<file path="src/rtl/pipe_pkg.sv">
// Shared MIPS pipeline constants: control-bundle bit positions, instruction
// register-field positions and the all-zero bubble control word.
package pipe_pkg;

    // Control bundle layout, LSB first
    localparam int ALUSRC     = 0;
    localparam int REGDST     = 1;
    localparam int MEMWRITE   = 2;
    localparam int MEMREAD    = 3;
    localparam int MEMTOREG   = 4;
    localparam int REGWRITE   = 5;
    localparam int ALUOP_LSB  = 6;
    localparam int ALUOP_MSB  = 7;
    localparam int BRANCH_LSB = 8;
    localparam int BRANCH_MSB = 9;

    localparam int REG_ADDR_W = 5;
    localparam int RS_MSB     = 25;
    localparam int RS_LSB     = 21;
    localparam int RT_MSB     = 20;
    localparam int RT_LSB     = 16;

    // Wide enough for any bundle width; users slice the low CTRL_W bits
    localparam int CTRL_MAX_W = 64;
    localparam logic [CTRL_MAX_W-1:0] CTRL_BUBBLE = '0;

endpackage

</file>
<file path="src/rtl/load_use_detect.sv">
// Combinational load-use hazard detector between the EX load and the ID
// instruction; kept standalone so the forwarding unit can share it.
module load_use_detect
    import pipe_pkg::*;
(
    input  logic                  ex_valid,
    input  logic                  ex_mem_read,
    input  logic [REG_ADDR_W-1:0] ex_rt,
    input  logic                  id_valid,
    input  logic                  id_uses_rt,
    input  logic [REG_ADDR_W-1:0] id_rs,
    input  logic [REG_ADDR_W-1:0] id_rt,
    input  logic                  flush,
    output logic                  load_use,
    output logic                  hazard_stall
);

    logic rs_match;
    logic rt_match;

    // $0 is hardwired to zero, so a load targeting it never creates a dependency
    always_comb begin
        rs_match     = (ex_rt == id_rs);
        rt_match     = id_uses_rt & (ex_rt == id_rt);
        load_use     = ex_valid & ex_mem_read & id_valid & (ex_rt != '0) & (rs_match | rt_match);
        hazard_stall = load_use & ~flush;
    end

endmodule

</file>
<file path="src/rtl/id_exe_hazard_reg.sv">
// ID/EX pipeline register with valid bit, hold, flush, built-in load-use
// bubble injection and a saturating bubble counter for performance debug.
module id_exe_hazard_reg
    import pipe_pkg::*;
#(
    parameter int DATA_W      = 32,
    parameter int CTRL_W      = 10,
    parameter int MEMREAD_IDX = MEMREAD,
    parameter int CNT_W       = 16
) (
    input  logic              clk,
    input  logic              reset,
    input  logic              stall_in,
    input  logic              flush_in,
    input  logic              id_valid_in,
    input  logic              id_uses_rt_in,
    input  logic [CTRL_W-1:0] id_ctrl_in,
    input  logic [DATA_W-1:0] id_read_data1_in,
    input  logic [DATA_W-1:0] id_read_data2_in,
    input  logic [DATA_W-1:0] id_imm_in,
    input  logic [DATA_W-1:0] id_instruction_in,
    input  logic [DATA_W-1:0] id_pc_in,
    output logic              ex_valid_out,
    output logic [CTRL_W-1:0] ex_ctrl_out,
    output logic [DATA_W-1:0] ex_read_data1_out,
    output logic [DATA_W-1:0] ex_read_data2_out,
    output logic [DATA_W-1:0] ex_imm_out,
    output logic [DATA_W-1:0] ex_instruction_out,
    output logic [DATA_W-1:0] ex_pc_out,
    output logic              hazard_stall_out,
    output logic [CNT_W-1:0]  bubble_count_out
);

    logic load_use;

    load_use_detect u_detect (
        .ex_valid     (ex_valid_out),
        .ex_mem_read  (ex_ctrl_out[MEMREAD_IDX]),
        .ex_rt        (ex_instruction_out[RT_MSB:RT_LSB]),
        .id_valid     (id_valid_in),
        .id_uses_rt   (id_uses_rt_in),
        .id_rs        (id_instruction_in[RS_MSB:RS_LSB]),
        .id_rt        (id_instruction_in[RT_MSB:RT_LSB]),
        .flush        (flush_in),
        .load_use     (load_use),
        .hazard_stall (hazard_stall_out)
    );

    // Priority: flush, then stall (hold), then load-use bubble, then normal load
    always_ff @(posedge clk or posedge reset) begin
        if (reset) begin
            ex_valid_out       <= 1'b0;
            ex_ctrl_out        <= CTRL_BUBBLE[CTRL_W-1:0];
            ex_read_data1_out  <= '0;
            ex_read_data2_out  <= '0;
            ex_imm_out         <= '0;
            ex_instruction_out <= '0;
            ex_pc_out          <= '0;
        end else if (flush_in || (!stall_in && load_use)) begin
            ex_valid_out       <= 1'b0;
            ex_ctrl_out        <= CTRL_BUBBLE[CTRL_W-1:0];
            ex_read_data1_out  <= '0;
            ex_read_data2_out  <= '0;
            ex_imm_out         <= '0;
            ex_instruction_out <= '0;
            ex_pc_out          <= '0;
        end else if (!stall_in) begin
            ex_valid_out       <= id_valid_in;
            ex_ctrl_out        <= id_valid_in ? id_ctrl_in : CTRL_BUBBLE[CTRL_W-1:0];
            ex_read_data1_out  <= id_read_data1_in;
            ex_read_data2_out  <= id_read_data2_in;
            ex_imm_out         <= id_imm_in;
            ex_instruction_out <= id_instruction_in;
            ex_pc_out          <= id_pc_in;
        end
    end

    // Counts only bubbles actually injected by load-use; sticks at all-ones
    always_ff @(posedge clk or posedge reset) begin
        if (reset) begin
            bubble_count_out <= '0;
        end else if (load_use && !stall_in && !flush_in && (bubble_count_out != '1)) begin
            bubble_count_out <= bubble_count_out + CNT_W'(1);
        end
    end

endmodule

</file>
<file path="config.mk">
export PLATFORM = asap7
export DESIGN_NAME = id_exe_hazard_reg
export DESIGN_NICKNAME = d
export VERILOG_FILES = /design/src/rtl/pipe_pkg.sv /design/src/rtl/load_use_detect.sv /design/src/rtl/id_exe_hazard_reg.sv
export SDC_FILE = /design/constraint.sdc
export NUM_CORES = 1
export LEC_CHECK = 0
export BUFFER_PORTS_ARGS = -buffer_cell BUFx2_ASAP7_75t_R
export CAP_MARGIN = 20
export CORE_MARGIN = 1
export CORE_UTILIZATION = 50
export CORNER = TC
export DETAILED_ROUTE_END_ITERATION = 8
export GPL_TIMING_DRIVEN = 0
export PLACE_DENSITY = 0.82
export SLEW_MARGIN = 20
export SYNTH_ARGS = -nofsm -noshare
export SYNTH_HDL_FRONTEND = slang
export SYNTH_SLANG_ARGS = --single-unit
</file>
<file path="constraint.sdc">
# times in ps, capacitances in fF
create_clock -name clk -period 750 [get_ports clk]
set_input_delay 75 -clock clk [delete_from_list [all_inputs] [get_ports clk]]
set_output_delay 75 -clock clk [all_outputs]
set_load 2 [all_outputs]
</file>
==> results of run 1 <==
==> cells by family (layout without fill, tap and decap cells) <==
group / Yosys count / count (layout) / share of synthesized area [%]
AOI/OAI and AO/OA: 182 / 182 / 18.90
xor gates and xnor gates: 19 / 19 / 2.734
buffers and inverters: 254 / 661 / 12.06
DFF: 187 / 187 / 62.71
other: 1 / 187 / 0.03869
and+or+nand+nor: 42 / 42 / 3.560
==> repair_timing <==
action	4_1_cts	5_1_grt
hold endpoints to repair	14	7
hold buffers	1	7
resized for setup	0	0
==> sequential cells by signal, summed over array words and instances, names as in the netlist <==
name	flops
ex_imm_out	32
ex_instruction_out	32
ex_pc_out	32
ex_read_data1_out	32
ex_read_data2_out	32
bubble_count_out	16
ex_ctrl_out	10
ex_valid_out	1
==> synth_stat cells <==
| cell type | instances |
|---|---|
| XOR2x1 | 3 |
| OA211x2 | 1 |
| INVx1 | 195 |
| TIEHIx1 | 1 |
| XNOR2x2 | 13 |
| DFFASRHQNx1 | 187 |
| BUFx6f | 11 |
| NAND2x1 | 3 |
| OR3x1 | 2 |
| AOI21x1 | 1 |
| AND2x2 | 2 |
| AND3x1 | 7 |
| AO21x1 | 1 |
| OAI21x1 | 1 |
| NOR2x1 | 7 |
| AOI211x1 | 2 |
| AO21x2 | 1 |
| OA222x2 | 1 |
| AND4x1 | 10 |
| OA21x2 | 2 |
| BUFx2 | 48 |
| OR4x1 | 2 |
| AND5x1 | 4 |
| OR2x2 | 3 |
| XOR2x2 | 3 |
| AOI22x1 | 1 |
| AO32x1 | 171 |
| OR5x1 | 2 |
==> power groups by stage <==
| stage | clock network (mW) | registers [mW] | logic, mW |
|---|---|---|---|
| detailed placement | 0 | 0.224 | 0.103 |
| CTS | 0.249 | 0.219 | 0.103 |
| floorplan | 0 | 0.225 | 0.0586 |
| global placement | 0 | 0.225 | 0.0989 |
| global route | 0.257 | 0.219 | 0.109 |
| finish | 0.248 | 0.219 | 0.104 |
==> critical path: cells and delay by family (launching register included) <==
kind | cells | cell delay, ps
DFF | 1 | 79
buffers and inverters | 3 | 78
and+or+nand+nor | 2 | 60
AOI/OAI and AO/OA | 2 | 68
==> per-layer routing <==
layer / up-vias / global-route usage (%) / part of all wire (%) / wire length, µm
M1: 3361 / - / - / -
M6: 0 / 0 / 0 / 0
M2: 5099 / 26.91 / 29 / 911
M5: 2 / 6.030 / 8.2 / 256
M7: - / 0 / 0 / 0
M3: 988 / 23.84 / 46 / 1430
M4: 245 / 6.492 / 17 / 514
==> layout make-up <==
class	count	share of cell area, %
Clock buffer	19	2.362
Clock inverter	13	1.879
Tap cell	110	2.006
Buffer	59	3.192
Inverter	195	5.362
Tie cell	187	5.116
Sequential cell	187	44.34
Multi-Input combinational cell	243	17.81
Timing Repair Buffer	375	17.94
==> worst paths after layout <==
path / slack, ps / startpoint / depth (start not counted) / to
max: 301 / ex_instruction_out[18]$_DFFE_PP0P_ / 7 / hazard_stall_out
min reg2reg: 60 / bubble_count_out[14]$_DFFE_PP0P_ / 1 / bubble_count_out[15]$_DFFE_PP0P_
max in group asynchronous: 605 / reset / 5 / ex_instruction_out[25]$_DFFE_PP0P_
min: 4 / id_instruction_in[5] / 2 / ex_instruction_out[5]$_DFFE_PP0P_
min in group asynchronous: 18 / reset / 3 / ex_read_data1_out[14]$_DFFE_PP0P_
max reg2reg: 368 / ex_instruction_out[18]$_DFFE_PP0P_ / 8 / ex_read_data1_out[12]$_DFFE_PP0P_
==> flow_metrics.env, run 1 <==
export IMPL_status="finished clean"
export IMPL_crit_top_cell="BUFx2"
export IMPL_die_y_um=17.04
export IMPL_swShare_pct=33.69
export IMPL_area_delta_synth_final_pct=41.44
export IMPL_nNetsFinal=1441
export IMPL_post_dp_hpwl_um=2402
export IMPL_required_ps=675
export IMPL_netlist_area_leader_share_pct=62.71
export IMPL_postCtsSetupBuffers=0
export IMPL_final_cell_mix="BUFx2, INVx1, DFFASRHQNx1, TIEHIx1, AO32x1"
export IMPL_syn_area_per_cell_um2=0.1650
export IMPL_first_iter_violations=336
export IMPL_clock_latency_ps=86
export IMPL_crit_slowest_cell="DFFASRHQNx1"
export IMPL_viasPerCell=6.985
export IMPL_ys_seq_area_share_pct=62.71
export IMPL_port_buffers=363
export IMPL_ioPinCount=364
export IMPL_crit_path_max_incr_delay_ps=79
export IMPL_path_clk_slew_ps=23
export IMPL_clock_path_buffers=2
export IMPL_yosys_warnings=1
export IMPL_worst_pin_slew_ps=129.3
export IMPL_placed_area_um2=152.5
export IMPL_drive_above_1_share_pct=38.58
export IMPL_n_fill_cell=1062
export IMPL_slew_viol_final=0
export IMPL_stdcell_count=1388
export IMPL_power_mw=0.5708
export IMPL_clock_root_buffer="BUFx4"
export IMPL_final_common_cell="BUFx2"
export IMPL_grt_pass1_vias=8860
export IMPL_power_density_mw_per_mm2=3570
export IMPL_crit_path_start_kind="register"
export IMPL_tritoncts="built"
export IMPL_hp_class="primary input to register"
export IMPL_p_seq_share_pct=38.3
export IMPL_endpoint_kind="output port"
export IMPL_critPathKind="register to output port"
export IMPL_path_cells="OA222x2 -> AND4x1 -> AO21x2 -> BUFx6f -> BUFx2 -> AND3x1 -> BUFx2"
export IMPL_synth_distinct_cells=28
export IMPL_ant_nets=0
export IMPL_gp_congestion=0.5844
export IMPL_synth_area_um2=113.0
export IMPL_dpl_cell_count=1348
export IMPL_netlist_instances=685
export IMPL_numClockSinks=187
export IMPL_power_share_clock_pct=43.4
export IMPL_power_internal_mw=0.3784
export IMPL_core_area_um2=222.1
export IMPL_power_switching_mw=0.1923
export IMPL_diodes=0
export IMPL_holdWs_ps=4.252
export IMPL_die_x_um=17.04
export IMPL_multi_input_area_um2=28.47
export IMPL_post_place_ws_ps=358.2
export IMPL_synth_area_leaders="DFFASRHQNx1, AO32x1, INVx1"
export IMPL_fin_util_pct=71.98
export IMPL_num_rows=55
export IMPL_synth_seq_cells=187
export IMPL_hold_viol_final=0
export IMPL_maxCapViolations=0
export IMPL_drt_wl_total_um=3113
export IMPL_grt_ovfl_total=0
export IMPL_ir_drop_uv=1924
export IMPL_avgRoutedWirePerCell_um=2.243
export IMPL_grt_util_all_layers_pct=12.67
export IMPL_skew_ps=6.828
export IMPL_fin_ws_ps=301.3
export IMPL_max_clock_freq_mhz=2228
export IMPL_drcViolationCount=0
export IMPL_slew_headroom_pct=59.60
export IMPL_grt_max_degree=46
export IMPL_finalCritPeriodShare_pct=59.83
export IMPL_grt_pass1_wl_um=4653
export IMPL_seq_area_um2=70.89
export IMPL_h_tree_depth=4
export IMPL_setup_viol=0
export IMPL_vias=9695
export IMPL_fin_area_um2=159.9
export IMPL_yosys_area_top_type="DFFASRHQNx1"
export IMPL_cp_max_fo=10
export IMPL_rsz0062_at_grt="false"
export IMPL_p_leak_nw=109.0
export IMPL_crit_arrival_ps=374
export IMPL_tns_ps=0
export IMPL_first_pass_iters=4
export IMPL_numCtsBuffers=17
export IMPL_pwr_share_comb_pct=18.3
export IMPL_initial_core_util_pct=50.89
export IMPL_die_area_um2=290.2
export IMPL_finalCriticalPeriod_ps=448.7
Power figures use the tool's default switching activity.
==> run 2: changes to the inputs <==
- clock period: 750 -> 460 ps (I/O delays scaled with it)
==> run 2 against run 1 <==
Effect of this change: die area unchanged; clock skew grew 0.50 ps; flip-flop and latch count stayed put; total power grew 68%; critical endpoint unchanged; sequential share of layout area decreased by 5.5 points.
==> flow_metrics.env, run 2 (same netlist as run 1, synthesis figures left out) <==
export IMPL_path_clk_slew_ps=18
export IMPL_nNetsFinal=1775
export IMPL_crit_path_start_kind="register"
export IMPL_wl_m4_um=622
export IMPL_wl_m2_um=1000
export IMPL_tns_ps=0
export IMPL_holdWs_ps=6.374
export IMPL_h_tree_depth=4
export IMPL_placed_area_um2=151.8
export IMPL_ant_nets=0
export IMPL_crit_path_max_incr_delay_ps=79
export IMPL_initial_core_util_pct=50.89
export IMPL_die_y_um=17.04
export IMPL_max_clock_freq_mhz=2360
export IMPL_power_density_mw_per_mm2=5247
export IMPL_vias=11946
export IMPL_slew_headroom_pct=55.51
export IMPL_wl_m3_um=2141
export IMPL_cp_max_fo=10
export IMPL_top_layer="M7"
export IMPL_status="finished clean"
export IMPL_core_area_um2=222.1
export IMPL_post_place_ws_ps=80.63
export IMPL_numCtsBuffers=17
export IMPL_drt_wl_total_um=4046
export IMPL_grt_util_all_layers_pct=15.49
export IMPL_diodes=0
export IMPL_num_rows=55
export IMPL_rsz0062_at_grt="false"
export IMPL_clock_path_buffers=2
export IMPL_skew_ps=7.329
export IMPL_fin_util_pct=82.22
export IMPL_p_leak_nw=129.7
export IMPL_fin_area_um2=182.6
export IMPL_grt_pass1_vias=10822
export IMPL_final_common_cell="BUFx2"
export IMPL_ir_drop_uv=2696
export IMPL_finalCritPeriodShare_pct=92.13
export IMPL_cp_num_buf_inv=3
export IMPL_n_fill_cell=758
export IMPL_clock_root_buffer="BUFx4"
export IMPL_drcViolationCount=0
export IMPL_first_iter_violations=311
export IMPL_viasPerCell=6.937
export IMPL_gp_congestion=0.5815
export IMPL_drive_above_1_share_pct=51.30
export IMPL_crit_arrival_ps=378
export IMPL_die_area_um2=290.2
export IMPL_clock_latency_ps=86
export IMPL_ff2ff_setup_slack_ps=70
export IMPL_worst_pin_slew_ps=142.4
export IMPL_cpLargestDelayFamily="flip-flops"
export IMPL_crit_slowest_cell="DFFASRHQNx1"
export IMPL_grt_pass1_wl_um=5619
export IMPL_grt_max_degree=83
export IMPL_hp_class="primary input to async pin"
export IMPL_finalCriticalPeriod_ps=423.8
export IMPL_critPathKind="register to output port"
export IMPL_ioPinCount=364
export IMPL_numClockSinks=187
export IMPL_die_x_um=17.04
export IMPL_stdcell_count=1722
export IMPL_grt_ovfl_total=0
export IMPL_post_dp_hpwl_um=2346
export IMPL_crit_top_cell="BUFx2"
export IMPL_final_cell_mix="BUFx2, INVx1, DFFASRHQNx1, TIEHIx1, AO32x1"
export IMPL_path_cells="OA222x2 -> AND4x1 -> AO21x2 -> BUFx6f -> BUFx2 -> AND3x1 -> BUFx2"
export IMPL_first_pass_iters=4
export IMPL_required_ps=414
export IMPL_power_mw=0.9582
export IMPL_maxCapViolations=0
export IMPL_avgRoutedWirePerCell_um=2.350
export IMPL_port_buffers=363
export IMPL_slew_viol_final=0
export IMPL_fin_ws_ps=36.20
export IMPL_hold_viol_final=0
export IMPL_area_delta_synth_final_pct=61.56
export IMPL_dpl_cell_count=1346
export IMPL_postCtsSetupBuffers=0
export IMPL_endpoint_kind="output port"
export IMPL_setup_viol=0
export IMPL_tritoncts="built"
run 2: changes by cell type in the layout (fill, tap and decap cells not counted):
cell	before	now
BUFx2	419	757
INVx6	5	1
CKINVDCx8	3	0
INVx3	0	3
INVx5	0	3
BUFx10	18	16
CKINVDCx6p67	2	4
BUFx16f	1	0
BUFx24	3	2
CKINVDCx10	1	0
CKINVDCx5p33	1	0
INVx8	0	1
run 2: cell type report:
cell class	instances	area (µm²)	share of cell area [%]
sequential	187	70.89	38.82
tap	110	3.208	1.756
clock buffer	19	3.514	1.924
buffer	59	5.103	2.794
multi-input combinational	243	28.47	15.59
clock inverter	13	2.216	1.213
inverter	195	8.631	4.726
tie	187	8.179	4.479
timing repair buffer	709	52.42	28.70
run 2: worst paths after layout:
kind,startpoint,endpoint,depth (start not counted)
max,ex_instruction_out[18]$_DFFE_PP0P_,hazard_stall_out,7
min,reset,ex_pc_out[8]$_DFFE_PP0P_,4
max reg2reg,ex_instruction_out[18]$_DFFE_PP0P_,ex_read_data1_out[17]$_DFFE_PP0P_,8
min reg2reg,bubble_count_out[14]$_DFFE_PP0P_,bubble_count_out[15]$_DFFE_PP0P_,1
max in group asynchronous,reset,ex_imm_out[13]$_DFFE_PP0P_,5
min in group clk,id_pc_in[25],ex_pc_out[25]$_DFFE_PP0P_,4
run 2: metal layers:
metal	track usage, %	vias up
M7	0	-
M6	0	2
M5	6.924	2
M4	6.410	293
M3	33.17	1536
M2	29.73	6083
M1	-	4030
run 2: what timing repair did:
| item | CTS | global route |
|---|---|---|
| setup endpoints to repair | 0 | 0 |
| hold buffers | 276 | 68 |
| gates resized for setup | 0 | 0 |
| endpoints found under the hold margin | 216 | 34 |
run 2: tightest hold or removal path, delay by kind of cell:
family,cells,cell delay (ps)
buffers and inverters,4,75
run 2: power breakdown:
group | leakage [nW] | switching (mW) | internal (mW) | total, mW
sequential | 29.5 | 0.00984 | 0.348 | 0.358
clock | 6.84 | 0.201 | 0.174 | 0.375
combinational | 93.4 | 0.115 | 0.110 | 0.225
==> run 3: changes to the inputs <==
- ABC_AREA: unset -> 1
- CORE_UTILIZATION: 50 -> 52
==> run 3 against run 2 <==
Effect of this change: synthesized cell count up 35%; flip-flop and latch count unchanged; clock power up 4%; fmax down 2.2%; clock skew down 0.80 ps; sequential power down 3%; utilization down 7.9 points; non-clock buffer count down 196; combinational power down 2%; critical path type unchanged; largest power group unchanged.
==> flow_metrics.env, run 3 <==
export IMPL_status="finished clean"
export IMPL_synthTopCellsByCount="INVx1, DFFASRHQNx1, AND2x2"
export IMPL_r2r_worst_path_cells=7
export IMPL_ff2ff_setup_slack_ps=121
export IMPL_numClockSinks=187
export IMPL_clock_latency_ps=87
export IMPL_cpLargestDelayFamily="flip-flops"
export IMPL_tns_ps=0
export IMPL_synth_compound_area_share_pct=17.68
export IMPL_crit_path_start="ex_instruction_out[16]$_DFFE_PP0P_"
export IMPL_netlist_instances=922
export IMPL_ant_nets=0
export IMPL_cp_max_fo=10
export IMPL_drcViolationCount=0
export IMPL_syn_area_per_cell_um2=0.1472
export IMPL_first_pass_iters=4
export IMPL_grt_max_degree=77
export IMPL_critPathKind="register to output port"
export IMPL_ir_drop_uv=3419
export IMPL_hold_viol_final=0
export IMPL_power_internal_mw=0.6342
export IMPL_path_clk_slew_ps=20
export IMPL_pwr_share_comb_pct=23.1
export IMPL_yosys_area_top_type="DFFASRHQNx1"
export IMPL_slew_viol_final=0
export IMPL_synth_simple_gate_area_share_pct=16.30
export IMPL_grt_pass1_wl_um=5426
export IMPL_netlist_area_leader_share_pct=52.22
export IMPL_gp_congestion=0.5546
export IMPL_power_switching_mw=0.3262
export IMPL_initial_core_util_pct=52.96
export IMPL_vias=11821
export IMPL_synth_comb_area_leader="compound AO/OA/AOI/OAI gates"
export IMPL_h_tree_depth=4
export IMPL_hp_class="primary input to register"
export IMPL_r2r_end="ex_read_data1_out[15]$_DFFE_PP0P_"
export IMPL_clock_path_buffers=2
export IMPL_numCtsBuffers=17
export IMPL_synth_most_common_cell="INVx1"
export IMPL_slew_headroom_pct=66.25
export IMPL_clock_root_buffer="BUFx4"
export IMPL_crit_path_start_kind="register"
export IMPL_area_delta_synth_final_pct=40.34
export IMPL_drive_above_1_share_pct=49.39
export IMPL_grt_ovfl_total=0
export IMPL_grt_pass1_vias=10606
export IMPL_setup_viol=0
export IMPL_cts_resized=0
export IMPL_synthXorXnorAreaFrac_pct=3.072
export IMPL_post_dp_hpwl_um=2719
export IMPL_crit_slowest_cell="DFFASRHQNx1"
export IMPL_nNetsFinal=1801
export IMPL_first_iter_violations=303
export IMPL_viasPerCell=6.732
export IMPL_rsz0062_at_grt="false"
export IMPL_num_rows=59
export IMPL_postCtsSetupBuffers=0
export IMPL_ys_seq_area_share_pct=52.22
export IMPL_tritoncts="built"
export IMPL_worst_path_stages=7
export IMPL_max_clock_freq_mhz=2308
export IMPL_finalCritPeriodShare_pct=94.18
export IMPL_avgRoutedWirePerCell_um=2.117
export IMPL_path_cells="XOR2x2 -> NAND3x1 -> NOR2x1 -> OAI21x1 -> BUFx2 -> NOR2x1 -> BUFx2"
export IMPL_crit_arrival_ps=387
export IMPL_final_cell_mix="BUFx2, INVx1, DFFASRHQNx1, TIEHIx1, AND2x2"
export IMPL_synth_adder_area_share_pct=0
export IMPL_finalCriticalPeriod_ps=433.2
export IMPL_die_area_um2=329.7
export IMPL_power_mw=0.9606
export IMPL_worst_pin_slew_ps=108.0
export IMPL_power_density_mw_per_mm2=5042
export IMPL_synth_distinct_cells=25
export IMPL_drt_wl_total_um=3718
export IMPL_cp_num_buf_inv=2
export IMPL_wl_m3_um=1795
export IMPL_grt_util_all_layers_pct=12.94
export IMPL_dpl_cell_count=1591
export IMPL_synth_area_leaders="DFFASRHQNx1, AO32x1, AND2x2"
export IMPL_p_leak_nw=137.1
export IMPL_maxCapViolations=0
export IMPL_synth_seq_cells=187
export IMPL_ioPinCount=364
export IMPL_synth_flop_cell="DFFASRHQNx1"
export IMPL_stdcell_count=1756
export IMPL_rr_startpoint="ex_instruction_out[16]$_DFFE_PP0P_"
export IMPL_power_share_clock_pct=40.7
export IMPL_crit_path_max_incr_delay_ps=81
export IMPL_final_common_cell="BUFx2"
export IMPL_port_buffers=363
export IMPL_skew_ps=6.532
export IMPL_swShare_pct=33.96
export IMPL_wl_m2_um=1080
export IMPL_diodes=0
export IMPL_p_seq_share_pct=36.3
export IMPL_synth_area_um2=135.8
export IMPL_core_area_um2=256.3
export IMPL_crit_end="hazard_stall_out"
export IMPL_die_y_um=18.16
export IMPL_required_ps=414
export IMPL_wl_m4_um=580
export IMPL_postSynth_asyncResetShare_pct=100.0
export IMPL_die_x_um=18.16
export IMPL_endpoint_kind="output port"
export IMPL_yosys_warnings=1
[run 3: cell count changes in the layout (fill, tap and decap cells not counted), sizes merged, moves of 11 or more]
cell / previous run / this run
NAND2: 3 / 37
BUF: 787 / 591
AND2: 2 / 162
OAI21: 1 / 44
XOR2: 6 / 21
AO32: 171 / 160
[run 3: logic make-up (layout without fill, tap and decap cells)]
kind of cell / Yosys count / after routing
XOR/XNOR: 26 / 26
flip-flops: 187 / 187
AND/OR/NAND/NOR: 232 / 232
buffers and inverters: 270 / 800
AO/OA/AOI/OAI: 206 / 206
other: 1 / 187
[run 3: repair_timing]
| action | CTS | global route |
|---|---|---|
| endpoints found under the hold margin | 65 | 102 |
| setup endpoints to repair | 0 | 0 |
| hold buffers | 31 | 102 |
[run 3: worst register-to-register path: cells and delay by family, from the launching register on]
family	cells	stage delay, ps
buffers and inverters	2	78
and+or+nand+nor	2	34
DFF	1	81
AOI/OAI and AO/OA	2	83
xor gates and xnor gates	1	44
[run 3: area by class of cell]
| type | instances | area [µm²] |
|---|---|---|
| timing repair buffer | 498 | 37.03 |
| clock inverter | 13 | 2.333 |
| inverter | 196 | 8.777 |
| multi-input combinational | 464 | 50.30 |
| sequential | 187 | 70.89 |
| clock buffer | 19 | 3.718 |
| buffer | 74 | 5.847 |
| tap | 118 | 3.441 |
| tie | 187 | 8.179 |
| fill | 1243 | 65.83 |
[run 3: per-layer routing]
metal,vias up,GRT usage [%]
M1,4267,-
M2,6148,27.78
M3,1144,24.97
M4,258,5.568
M5,2,6.005
M6,2,0
M7,-,0
[run 3: how the worst min path moves through the flow]
stage / startpoint / endpoint / slack (ps) / cells after the start
global route: id_pc_in[17] / ex_pc_out[17]$_DFFE_PP0P_ / -0.9 / 3
CTS: id_instruction_in[7] / ex_instruction_out[7]$_DFFE_PP0P_ / 0.05 / 3
global placement: bubble_count_out[15]$_DFFE_PP0P_ / bubble_count_out[15]$_DFFE_PP0P_ / 55 / 1
floorplan: bubble_count_out[15]$_DFFE_PP0P_ / bubble_count_out[15]$_DFFE_PP0P_ / 54 / 1
detailed placement: bubble_count_out[15]$_DFFE_PP0P_ / bubble_count_out[15]$_DFFE_PP0P_ / 56 / 1
finish: id_imm_in[18] / ex_imm_out[18]$_DFFE_PP0P_ / 3 / 3
[run 3: metrics by stage]
stage	hold WS, ps	setup slack (ps)	area (µm²)	util, %
global placement	55.15	67.88	173.8	67.80
detailed placement	56.42	117.5	174.8	68.18
finish	2.847	26.76	190.5	74.32
floorplan	53.72	163.2	143.9	-
CTS	0.04518	24.03	183.1	71.42
global route	-0.8587	9.143	190.5	74.32
[run 3: power groups by stage]
stage	clock, mW	sequential, mW	combinational, mW
after global routing	0.407	0.349	0.232
after global placement	0	0.357	0.195
after floorplan	0	0.356	0.126
after CTS	0.394	0.349	0.205
after detailed placement	0	0.357	0.200
final	0.391	0.348	0.221
